[config.mk]
export PLATFORM = asap7
export DESIGN_NAME = pipe_stage_reg
export DESIGN_NICKNAME = d
export VERILOG_FILES = /design/src/rtl/pipe_stage_reg.sv
export SDC_FILE = /design/constraint.sdc
export NUM_CORES = 1
export LEC_CHECK = 0
export ABC_CLOCK_PERIOD_IN_PS = 395
export BUFFER_PORTS_ARGS = -buffer_cell BUFx3_ASAP7_75t_R
export CORE_MARGIN = 1.5
export CORE_UTILIZATION = 30
export CORNER = TC
export DETAILED_ROUTE_END_ITERATION = 8
export SYNTH_ARGS = -nofsm -noshare
export SYNTH_HDL_FRONTEND = slang
export SYNTH_SLANG_ARGS = --single-unit
[constraint.sdc]
# times in ps, capacitances in fF
create_clock -name clk -period 395 [get_ports clk]
set_clock_uncertainty 5 [all_clocks]
set_input_delay 79 -clock clk [delete_from_list [all_inputs] [get_ports clk]]
set_output_delay 79 -clock clk [all_outputs]
set_load 5 [all_outputs]
[src/rtl/pipe_stage_reg.sv]
// pipe_stage_reg: elastic valid/ready pipeline register with flush, kill-to-bubble and kill counter; PIPE_STAGE_SKID_EN adds a one-entry skid buffer
module pipe_stage_reg #(
    parameter int unsigned       DATA_W       = 128,
    parameter logic [DATA_W-1:0] BUBBLE_VALUE = DATA_W'(128'h13),
    parameter logic [DATA_W-1:0] KEEP_MASK    = '0,
    parameter int unsigned       CNT_W        = 8
) (
    input  logic              clk,
    input  logic              rst_sync,
    input  logic              flush,
    input  logic              up_valid,
    output logic              up_ready,
    input  logic [DATA_W-1:0] up_data,
    input  logic              up_kill,
    output logic              dn_valid,
    input  logic              dn_ready,
    output logic [DATA_W-1:0] dn_data,
    output logic              dn_killed,
    output logic [CNT_W-1:0]  kill_count
);
    function automatic logic [DATA_W-1:0] bubble(input logic [DATA_W-1:0] x);
        return (x & KEEP_MASK) | (BUBBLE_VALUE & ~KEEP_MASK);
    endfunction

    logic              valid_q, valid_d, killed_q, killed_d;
    logic [DATA_W-1:0] data_q, data_d, in_data;
    logic [CNT_W-1:0]  cnt_q, cnt_d;
    logic              acc, xfer;
`ifdef PIPE_STAGE_SKID_EN
    logic              skid_valid_q, skid_valid_d, skid_killed_q, skid_killed_d;
    logic [DATA_W-1:0] skid_data_q, skid_data_d;
    assign up_ready = !skid_valid_q;
`else
    assign up_ready = !valid_q || dn_ready;
`endif
    assign acc        = up_valid && up_ready;
    assign xfer       = valid_q && dn_ready;
    assign in_data    = up_kill ? bubble(up_data) : up_data;
    assign dn_valid   = valid_q;
    assign dn_data    = data_q;
    assign dn_killed  = killed_q;
    assign kill_count = cnt_q;

    // next-state: flush beats accept; otherwise accept, drain or stall
    always_comb begin
        valid_d  = valid_q;
        killed_d = killed_q;
        data_d   = data_q;
        cnt_d    = cnt_q;
`ifdef PIPE_STAGE_SKID_EN
        skid_valid_d  = skid_valid_q;
        skid_killed_d = skid_killed_q;
        skid_data_d   = skid_data_q;
`endif
        if (flush) begin
            valid_d  = 1'b0;
            killed_d = 1'b0;
            data_d   = bubble(data_q);
`ifdef PIPE_STAGE_SKID_EN
            skid_valid_d = 1'b0;
`endif
        end else begin
            if (acc && up_kill)
                cnt_d = (cnt_q == '1) ? cnt_q : cnt_q + CNT_W'(1);
`ifdef PIPE_STAGE_SKID_EN
            if (!valid_q || xfer) begin
                if (skid_valid_q) begin
                    valid_d      = 1'b1;
                    data_d       = skid_data_q;
                    killed_d     = skid_killed_q;
                    skid_valid_d = 1'b0;
                end else begin
                    valid_d  = acc;
                    killed_d = acc && up_kill;
                    data_d   = acc ? in_data : data_q;
                end
            end else if (acc) begin
                skid_valid_d  = 1'b1;
                skid_data_d   = in_data;
                skid_killed_d = up_kill;
            end
`else
            if (acc) begin
                valid_d  = 1'b1;
                data_d   = in_data;
                killed_d = up_kill;
            end else if (xfer) begin
                valid_d  = 1'b0;
                killed_d = 1'b0;
            end
`endif
        end
    end

    // state registers with synchronous reset to an empty bubble
    always_ff @(posedge clk) begin
        if (rst_sync) begin
            valid_q  <= 1'b0;
            killed_q <= 1'b0;
            data_q   <= BUBBLE_VALUE;
            cnt_q    <= '0;
`ifdef PIPE_STAGE_SKID_EN
            skid_valid_q  <= 1'b0;
            skid_killed_q <= 1'b0;
            skid_data_q   <= BUBBLE_VALUE;
`endif
        end else begin
            valid_q  <= valid_d;
            killed_q <= killed_d;
            data_q   <= data_d;
            cnt_q    <= cnt_d;
`ifdef PIPE_STAGE_SKID_EN
            skid_valid_q  <= skid_valid_d;
            skid_killed_q <= skid_killed_d;
            skid_data_q   <= skid_data_d;
`endif
        end
    end
endmodule

==> reports/qor.yml, run 1 <==
track_usage_pct: 7.11
cp-start-kind: "flop"
r2r_cells: 5
cts_buffer_depth: 2
finalSetupTns_ps: 0
synthCells: 759
instances_no_fill: 1143
min_path_type: "primary input to flop"
maxCapViolCount: 0
worstSetupPathType: "flop to primary output"
dp_hpwl_mm: 1.83
crit_buf_inv: 1
slowest_delay_ps: 58
final_util_pct: 41.2
synth_top_area_share_pct: 44.4
worst_setup_path_end_kind: "primary output"
die_h_um: 20.4
outcome: "complete, no violations"
ys_types: 23
synth-simple-area-share_pct: 26.7
finalCritPeriodShare_pct: 74.9
post_cts.repair.setup_buffers: 0
wirelength_mm: 2.48
synth_comb_area_leader: "simple AND/OR/NAND/NOR gates"
finalHoldViolations: 0
yosys.area.top_type: "DFFHQNx1"
worstPathCellList: "OR2x2, BUFx3"
cts_tree: "built"
avgSynthCellArea_sq_um: 0.119
firstDrtPassIters: 3
max_freq_ghz: 3.38
rsz0062_at_grt: "false"
ys_warn_count: 1
ant_nets: 0
peakVddDrop_mv: 2.48
die_w_um: 20.4
cts_root_buf: "BUFx4"
cts.sinks: 138
netlist_area_sq_um: 90.5
tightest_slew_ps: 169
fp.coreArea_sq_um: 295
holdPathStages: 2
cp_max_fo: 8
postCtsHoldBufs: 0
grt_pass1_vias: 6618
cp_top_family: "flip-flops"
timing.rr.end: "dn_data[76]"
drt_iter0_drc: 133
via_per_inst: 6.12
dpl.cell_count: 1112
clk-insertion-delay-late_ps: 83
leakage_nw: 137
synthTopCellsByArea: "DFFHQNx1 (44%), OA21x2 (15%), AND2x2 (12%)"
syn_nets: 893
initial_utilization_pct: 30.7
reg2reg_slack_ps: 108
power.density_mw_per_mm2: 8490
hold_start: "rst_sync"
wl_per_cell_um: 2.17
ios: 273
gp_congestion: 0.536
synth_compound_area_share_pct: 16.7
die-area_sq_um: 415
synth-xor-area-share_pct: 0
r2r-start: "dn_valid"
min_period_ps: 296
port_buffers: 272
grt_max_degree: 71
crit_slowest_cell: "DFFHQNx1"
drive_gt1_share_pct: 57.2
synthAdderAreaFrac_pct: 0
area_growth_pct: 34.2
cts_buffers: 17
worstPathRequired_ps: 311
nets: 1139
drc: 0
grt-ovfl-total: 0
cts_resized: 0
ys_ff_latch: 138
path_clk_slew_ps: 16
setup_viol: 0
htree_levels: 4
crit_arrival_ps: 212
slew_headroom_pct: 47.1
hold_end: "kill_count[7]"
n_antenna_cell: 0
slew_viol_final: 0
num_rows: 63
vias: 6998
ys_seq_area_share_pct: 44.4
grt_pass1_wl_mm: 3.69
[synthesized netlist by cell type, drive strengths merged]
cell type	n
INV	143
DFFHQN	138
OA21	129
AND3	127
AND2	126
BUF	57
AO21	8
NOR2	5
OA211	5
OR3	5
NAND2	4
AND4	2
AOI21	2
OAI21	2
OR2	2
OR4	2
AO31	1
OR5	1
[layer usage]
layer  routed length [um]  vias up  track usage [%]  part of all wire (%)
M1                      -     2875                -                     -
M2                    956     3532             15.0                    39
M3                    982      407             11.9                    40
M6                      0        0                0                     0
M4                    269      184             3.95                    11
M7                      0        -                0                     0
M5                    269        0             4.56                    11
[stage by stage]
step           hold WS (ps)  power [W]  setup slack (ps)  instance area (sq um)
2_1_floorplan          54.4   0.000523               131                   90.5
3_3_place_gp           57.6   0.000571              88.8                    115
3_5_place_dp           57.3   0.000571              87.0                    115
4_1_cts                2.16    0.00104              95.3                    121
5_1_grt               0.414    0.00106              88.6                    121
6_report               6.33    0.00103              99.1                    121
[sequential cells by signal, indices dropped and copies added, names as in the netlist]
signal,flops
dn_data,128
kill_count,8
dn_killed,1
dn_valid,1
[final cells by class]
class / count / area [sq um]
Inverter: 143 / 6.28
Multi-Input combinational cell: 421 / 39.3
Fill cell: 1490 / 173
Timing Repair Buffer: 284 / 25.5
Tap cell: 126 / 3.67
Clock buffer: 24 / 5.28
Clock inverter: 7 / 1.15
Sequential cell: 138 / 40.2
[worst max-delay path by stage]
stage                         end  depth (start not counted)  slack [ps]      from
floorplan           kill_count[1]                          6         131  up_valid
global route             up_ready                          2          89  dn_valid
global placement      dn_data[19]                          6          89  dn_ready
finish                   up_ready                          2          99  dn_valid
detailed placement    dn_data[48]                          6          87  dn_ready
CTS                      up_ready                          2          95  dn_valid
[placed cells by master, fill, tap and decap left out, drive strengths merged]
master,netlist,routed
OR3,5,5
OR2,2,2
BUF,57,308
AOI21,2,2
AO31,1,1
OAI21,2,2
DFFHQN,138,138
AND3,127,127
OA21,129,129
OR4,2,2
CKINVDC,0,2
AND2,126,126
AO21,8,8
NOR2,5,5
NAND2,4,4
OR5,1,1
INV,143,148
AND4,2,2
OA211,5,5
[logic make-up (layout without fill, tap and decap cells)]
group	after synthesis	count (layout)
compound gates	147	147
flops	138	138
simple gates	274	274
buf+inv	200	458
[power by group]
group          internal, W  leakage (nW)  switching, W
clock network     0.000292          8.92      0.000184
registers         0.000426          30.4    0.00000239
logic            0.0000637          97.3     0.0000640
Note: power is estimated with default switching activity, not from simulation.
==> run 2, diff against run 1 <==
--- a/config.mk
+++ b/config.mk
@@ -5,7 +5,8 @@
 export SDC_FILE = /design/constraint.sdc
 export NUM_CORES = 1
 export LEC_CHECK = 0
-export ABC_CLOCK_PERIOD_IN_PS = 395
+export ABC_AREA = 1
+export ABC_CLOCK_PERIOD_IN_PS = 300
 export BUFFER_PORTS_ARGS = -buffer_cell BUFx3_ASAP7_75t_R
 export CORE_MARGIN = 1.5
 export CORE_UTILIZATION = 30
==> constraint.sdc (replaced) <==
# times in ps, capacitances in fF
create_clock -name clk -period 300 [get_ports clk]
set_clock_uncertainty 5 [all_clocks]
set_input_delay 60 -clock clk [delete_from_list [all_inputs] [get_ports clk]]
set_output_delay 60 -clock clk [all_outputs]
set_load 5 [all_outputs]
==> run 2 against run 1 <==
- hold slack better by 2.7 ps
- wire length down 7.3%
- clock-buffer cell count unchanged
- flip-flop and latch count unchanged
- final cell count down 9.8%
- critical path depth unchanged
- critical path type unchanged
- largest power group unchanged
==> reports/qor.yml, run 2 <==
synth_top_area_share_pct: 48.6
grt_pass1_wl_mm: 3.44
cts.sinks: 138
worst_setup_path_end_kind: "primary output"
finalHoldViolations: 0
setup_viol: 0
slew_viol_final: 0
cp_max_fo: 4
worstPathCellList: "INVx1, BUFx3"
ios: 273
area_growth_pct: 37.9
netlist_area_sq_um: 82.8
leakage_nw: 116
cts_buffers: 17
num_rows: 61
ys_warn_count: 1
min_path_type: "primary input to flop"
initial_utilization_pct: 30.3
n_antenna_cell: 0
cts_root_buf: "BUFx4"
cp_top_family: "flip-flops"
wl_m3_um: 923
largest_reg_flops: 128
firstDrtPassIters: 4
wirelength_mm: 2.30
postCtsHoldBufs: 1
synth.most_common_cell: "INVx1"
synthArstFlopShare_pct: 0
yosys.area.top_type: "DFFHQNx1"
finalCritPeriodShare_pct: 93.3
ys_ff_latch: 138
cts_buffer_depth: 2
ys_seq_area_share_pct: 48.6
fillCellCount: 1370
drt_iter0_drc: 155
wl_per_cell_um: 2.23
ys_top_cells_by_count: "INVx1 (142), DFFHQNx1 (138), AO21x1 (127)"
gp_congestion: 0.543
wl_m2_um: 851
worstSetupPathType: "flop to primary output"
grt-ovfl-total: 0
drc: 0
instances_no_fill: 1031
ys.flop_type: "DFFHQNx1"
die_h_um: 19.6
m4_length_um: 315
fp.coreArea_sq_um: 273
ant_nets: 0
crit_slowest_cell: "DFFHQNx1"
post_cts.repair.setup_buffers: 0
slew_headroom_pct: 54.8
nets: 1031
cts_tree: "built"
synthCells: 647
worstPathRequired_ps: 235
dpl.cell_count: 998
port_buffers: 272
syn_nets: 781
tightest_slew_ps: 145
crit_arrival_ps: 215
outcome: "complete, no violations"
rsz0062_at_grt: "false"
cts_resized: 0
register_area_sq_um: 40.2
avgSynthCellArea_sq_um: 0.128
via_per_inst: 6.54
vias: 6743
slowest_delay_ps: 69
die-area_sq_um: 385
max_freq_ghz: 3.57
finalSetupTns_ps: 0
grt_pass1_vias: 6211
clk-insertion-delay-late_ps: 83
cp-start-kind: "flop"
grt_max_degree: 68
dp_hpwl_mm: 1.63
mostFrequentLayoutCell: "BUFx3"
crit_buf_inv: 2
min_period_ps: 280
htree_levels: 4
layout_common_cells: "BUFx3 (274), INVx1 (141), DFFHQNx1 (138), AO21x1 (127), OA211x2 (126)"
synthTopCellsByArea: "DFFHQNx1 (49%), OA211x2 (18%), AO21x1 (13%)"
drive_gt1_share_pct: 50.6
peakVddDrop_mv: 5.25
multiInputGateArea_sq_um: 31.9
power.density_mw_per_mm2: 12700
die_w_um: 19.6
path_clk_slew_ps: 16
track_usage_pct: 7.05
ys_types: 20
maxCapViolCount: 0
[run 2: cell types whose count changed after synthesis, moves of 3 or more]
| cell | previous run | this run |
|---|---|---|
| AND3x1 | 125 | 0 |
| OA21x2 | 129 | 4 |
| AND2x2 | 125 | 3 |
| OA211x2 | 5 | 126 |
| AO21x1 | 7 | 127 |
| BUFx2 | 37 | 48 |
| BUFx3 | 15 | 4 |
| NAND2x1 | 4 | 14 |
| AOI21x1 | 2 | 8 |
| NOR2x1 | 5 | 10 |
| OAI21x1 | 2 | 6 |
| INVx2 | 0 | 3 |
| XOR2x2 | 0 | 3 |
[run 2: cell families (layout without fill, tap and decap cells)]
group / after synthesis / in the layout / share of synthesized area (%)
DFF: 138 / 138 / 48.6
buffers and inverters: 200 / 462 / 12.9
xor gates and xnor gates: 3 / 3 / 0.581
AOI/OAI and AO/OA: 271 / 271 / 33.6
and+or+nand+nor: 35 / 35 / 4.35
[run 2: final cells by class]
cell class / count / area share [%]
inverters: 145 / 5.63
well taps: 122 / 3.11
flip-flops and latches: 138 / 35.2
clock buffers: 24 / 4.90
clock inverters: 7 / 0.804
repair buffers: 286 / 22.4
multi-input cells: 309 / 27.9
[run 2: tightest hold or removal path: stages]
cell and delay, ps:
BUFx3 17, NOR3x2 15, OAI21x1 9, AOI21x1 8
[run 2: stage by stage]
stage	instance area (sq um)	hold slack, ps	setup WS [ps]	total power (W)	util, %
global route	114	5.68	9.23	0.00149	41.8
detailed placement	108	55.1	34.6	0.000821	39.4
global placement	108	55.2	35.6	0.000821	39.4
finish	114	9.02	20.0	0.00145	41.8
CTS	114	1.46	16.5	0.00147	41.8
floorplan	82.8	51.6	67.6	0.000739	-
[run 2: where the power goes]
group	leakage, nW	switching, W	internal [W]	total (W)
Combinational	75.6	0.000113	0.000112	0.000225
Sequential	30.7	0.00000599	0.000572	0.000578
Clock	9.46	0.000241	0.000410	0.000652
[run 2: final timing paths]
kind | from | to | slack (ps) | cells past startpoint
max reg2reg | dn_valid | dn_data[61] | 37 | 4
min | flush | kill_count[6] | 9 | 4
max | kill_count[4] | kill_count[4] | 20 | 2
min reg2reg | kill_count[7] | kill_count[7] | 56 | 1
[run 2: per-layer routing]
layer,share of wire (%),vias up,global-route usage (%)
M2,37,3459,15.0
M5,9.1,2,3.89
M4,14,168,4.83
M7,0,-,0
M6,0,2,0
M1,-,2653,-
M3,40,459,11.5
==> run 3, diff against run 2 <==
--- a/config.mk
+++ b/config.mk
@@ -12,6 +12,8 @@
 export CORE_UTILIZATION = 30
 export CORNER = TC
 export DETAILED_ROUTE_END_ITERATION = 8
+export MAX_ROUTING_LAYER = M5
+export PLACE_DENSITY_LB_ADDON = 0.25
 export SYNTH_ARGS = -nofsm -noshare
 export SYNTH_HDL_FRONTEND = slang
 export SYNTH_SLANG_ARGS = --single-unit
==> run 3 against run 2 <==
- register-to-register slack lost 16 ps
- critical path depth unchanged
- flip-flop and latch count unchanged
- global-route usage is 2.3 points higher
- sequential share of layout area fell by 0.38 points
- non-clock buffer count up 2
- setup slack better by 0.23 ps
- utilization grew 0.46 points
- clock-buffer cell count shrank 4
- wire length increased by 1.7%
- first-iteration DRC count grew 46%
- via count rose by 0.31%
==> reports/qor.yml, run 3 (synthesized netlist as in run 2, its figures left out) <==
outcome: "complete, no violations"
wl_m2_um: 954
finalHoldViolations: 0
firstDrtPassIters: 4
power_frac_seq_pct: 40.2
wl_m3_um: 900
ios: 273
switching_share_pct: 27.1
instances_no_fill: 1034
drt_iter0_drc: 226
finalSetupTns_ps: 0
grt-ovfl-total: 0
tightest_slew_ps: 173
internal_power_w: 0.00104
drive_gt1_share_pct: 50.8
grt_pass1_wl_mm: 3.52
rsz0062_at_grt: "false"
die-area_sq_um: 385
crit_path_end: "kill_count[4]"
min_path_type: "primary input to flop"
worst_setup_path_end_kind: "primary output"
post_cts.repair.setup_buffers: 0
drc: 0
peakVddDrop_mv: 5.15
n_antenna_cell: 0
power.density_mw_per_mm2: 12400
via_per_inst: 6.54
slew_headroom_pct: 45.8
dpl.cell_count: 1000
cp_max_fo: 4
reg2reg_slack_ps: 22
timing.rr.end: "dn_data[38]"
max_freq_ghz: 3.57
cp-start-kind: "flop"
grt_max_degree: 77
dp_hpwl_mm: 1.67
area_growth_pct: 39.4
min_period_ps: 280
grt_pass1_vias: 6217
r2r-start: "dn_valid"
setup_ws_ps: 20.2
cts_root_buf: "BUFx4"
cts.sinks: 138
initial_utilization_pct: 30.3
mostFrequentLayoutCell: "BUFx3"
layout_common_cells: "BUFx3 (277), INVx1 (141), DFFHQNx1 (138), AO21x1 (127), OA211x2 (126)"
vias: 6764
design_area_sq_um: 116
finalCritPeriodShare_pct: 93.3
clk-insertion-delay-late_ps: 83
slew_viol_final: 0
nets: 1033
gp_congestion: 0.571
worstPathRequired_ps: 235
crit_arrival_ps: 215
setup_viol: 0
leakage_nw: 116
p_switching_w: 0.000388
dpl_cell_area_sq_um: 108
cts_buffer_depth: 2
largest_reg_flops: 128
ant_nets: 0
htree_levels: 4
die_w_um: 19.6
path_clk_slew_ps: 18
cts_buffers: 17
cp-startpoint: "kill_count[4]"
p_comb_share_pct: 15.9
maxCapViolCount: 0
fp.coreArea_sq_um: 273
m4_length_um: 279
die_h_um: 19.6
power.clock.fraction_pct: 43.9
cts_tree: "built"
wl_per_cell_um: 2.26
num_rows: 61
worstSetupPathType: "flop to primary output"
wirelength_mm: 2.34
hold_start: "flush"
port_buffers: 272
place_ws_ps: 46.3
track_usage_pct: 9.36
r2r_cells: 4
run 3: changes by cell type in the layout (fill, tap and decap cells not counted), moves of 2 or more:
cell / change
CKINVDCx6p67: +2
CKINVDCx5p33: +2
BUFx6f: -4
BUFx3: +3
run 3: worst min path at each step:
stage | end | slack (ps) | cells after the start
2_1_floorplan | kill_count[7] | 52 | 1
3_3_place_gp | kill_count[7] | 55 | 1
3_5_place_dp | kill_count[7] | 55 | 1
4_1_cts | kill_count[4] | 1 | 3
5_1_grt | kill_count[6] | 1 | 4
6_report | kill_count[6] | 5 | 4
run 3: power groups by stage:
stage | clock (W) | sequential, W | combinational, W
after detailed placement | 0 | 0.000596 | 0.000228
after global placement | 0 | 0.000595 | 0.000228
after CTS | 0.000638 | 0.000577 | 0.000229
final | 0.000629 | 0.000577 | 0.000228
after floorplan | 0 | 0.000595 | 0.000144
after global routing | 0.000654 | 0.000576 | 0.000238
run 3: area by class of cell:
cell class	count	area (sq um)
timing repair buffer	288	26.1
clock inverter	12	2.57
sequential	138	40.2
inverter	145	6.43
clock buffer	20	4.68
tap	122	3.56
multi-input combinational	309	31.9
fill	1411	158
run 3: timing repair:
item	4_1_cts	5_1_grt
hold endpoints to repair	5	1
hold buffers	1	1
gates resized for setup	0	0
endpoints found under the setup margin	0	0
run 3: critical path, cell delays in order, from the launching register on:
cell      delay [ps]
DFFHQNx1          69
INVx1             30
BUFx3             30
run 3: per-layer routing:
| layer | GRT usage, % | share of wire, % | up-vias |
|---|---|---|---|
| M1 | - | - | 2659 |
| M2 | 16.7 | 41 | 3497 |
| M3 | 11.3 | 39 | 457 |
| M4 | 4.07 | 12 | 151 |
| M5 | 3.88 | 8.6 | 0 |
| M6 | - | 0 | 0 |
| M7 | - | 0 | - |
run 3: stage by stage:
stage	total power (W)	hold WS, ps	utilization [%]
after global routing	0.00147	1.35	42.3
after CTS	0.00144	1.19	42.3
after global placement	0.000824	54.7	39.6
after floorplan	0.000739	51.6	-
final	0.00143	5.47	42.3
after detailed placement	0.000824	54.9	39.6
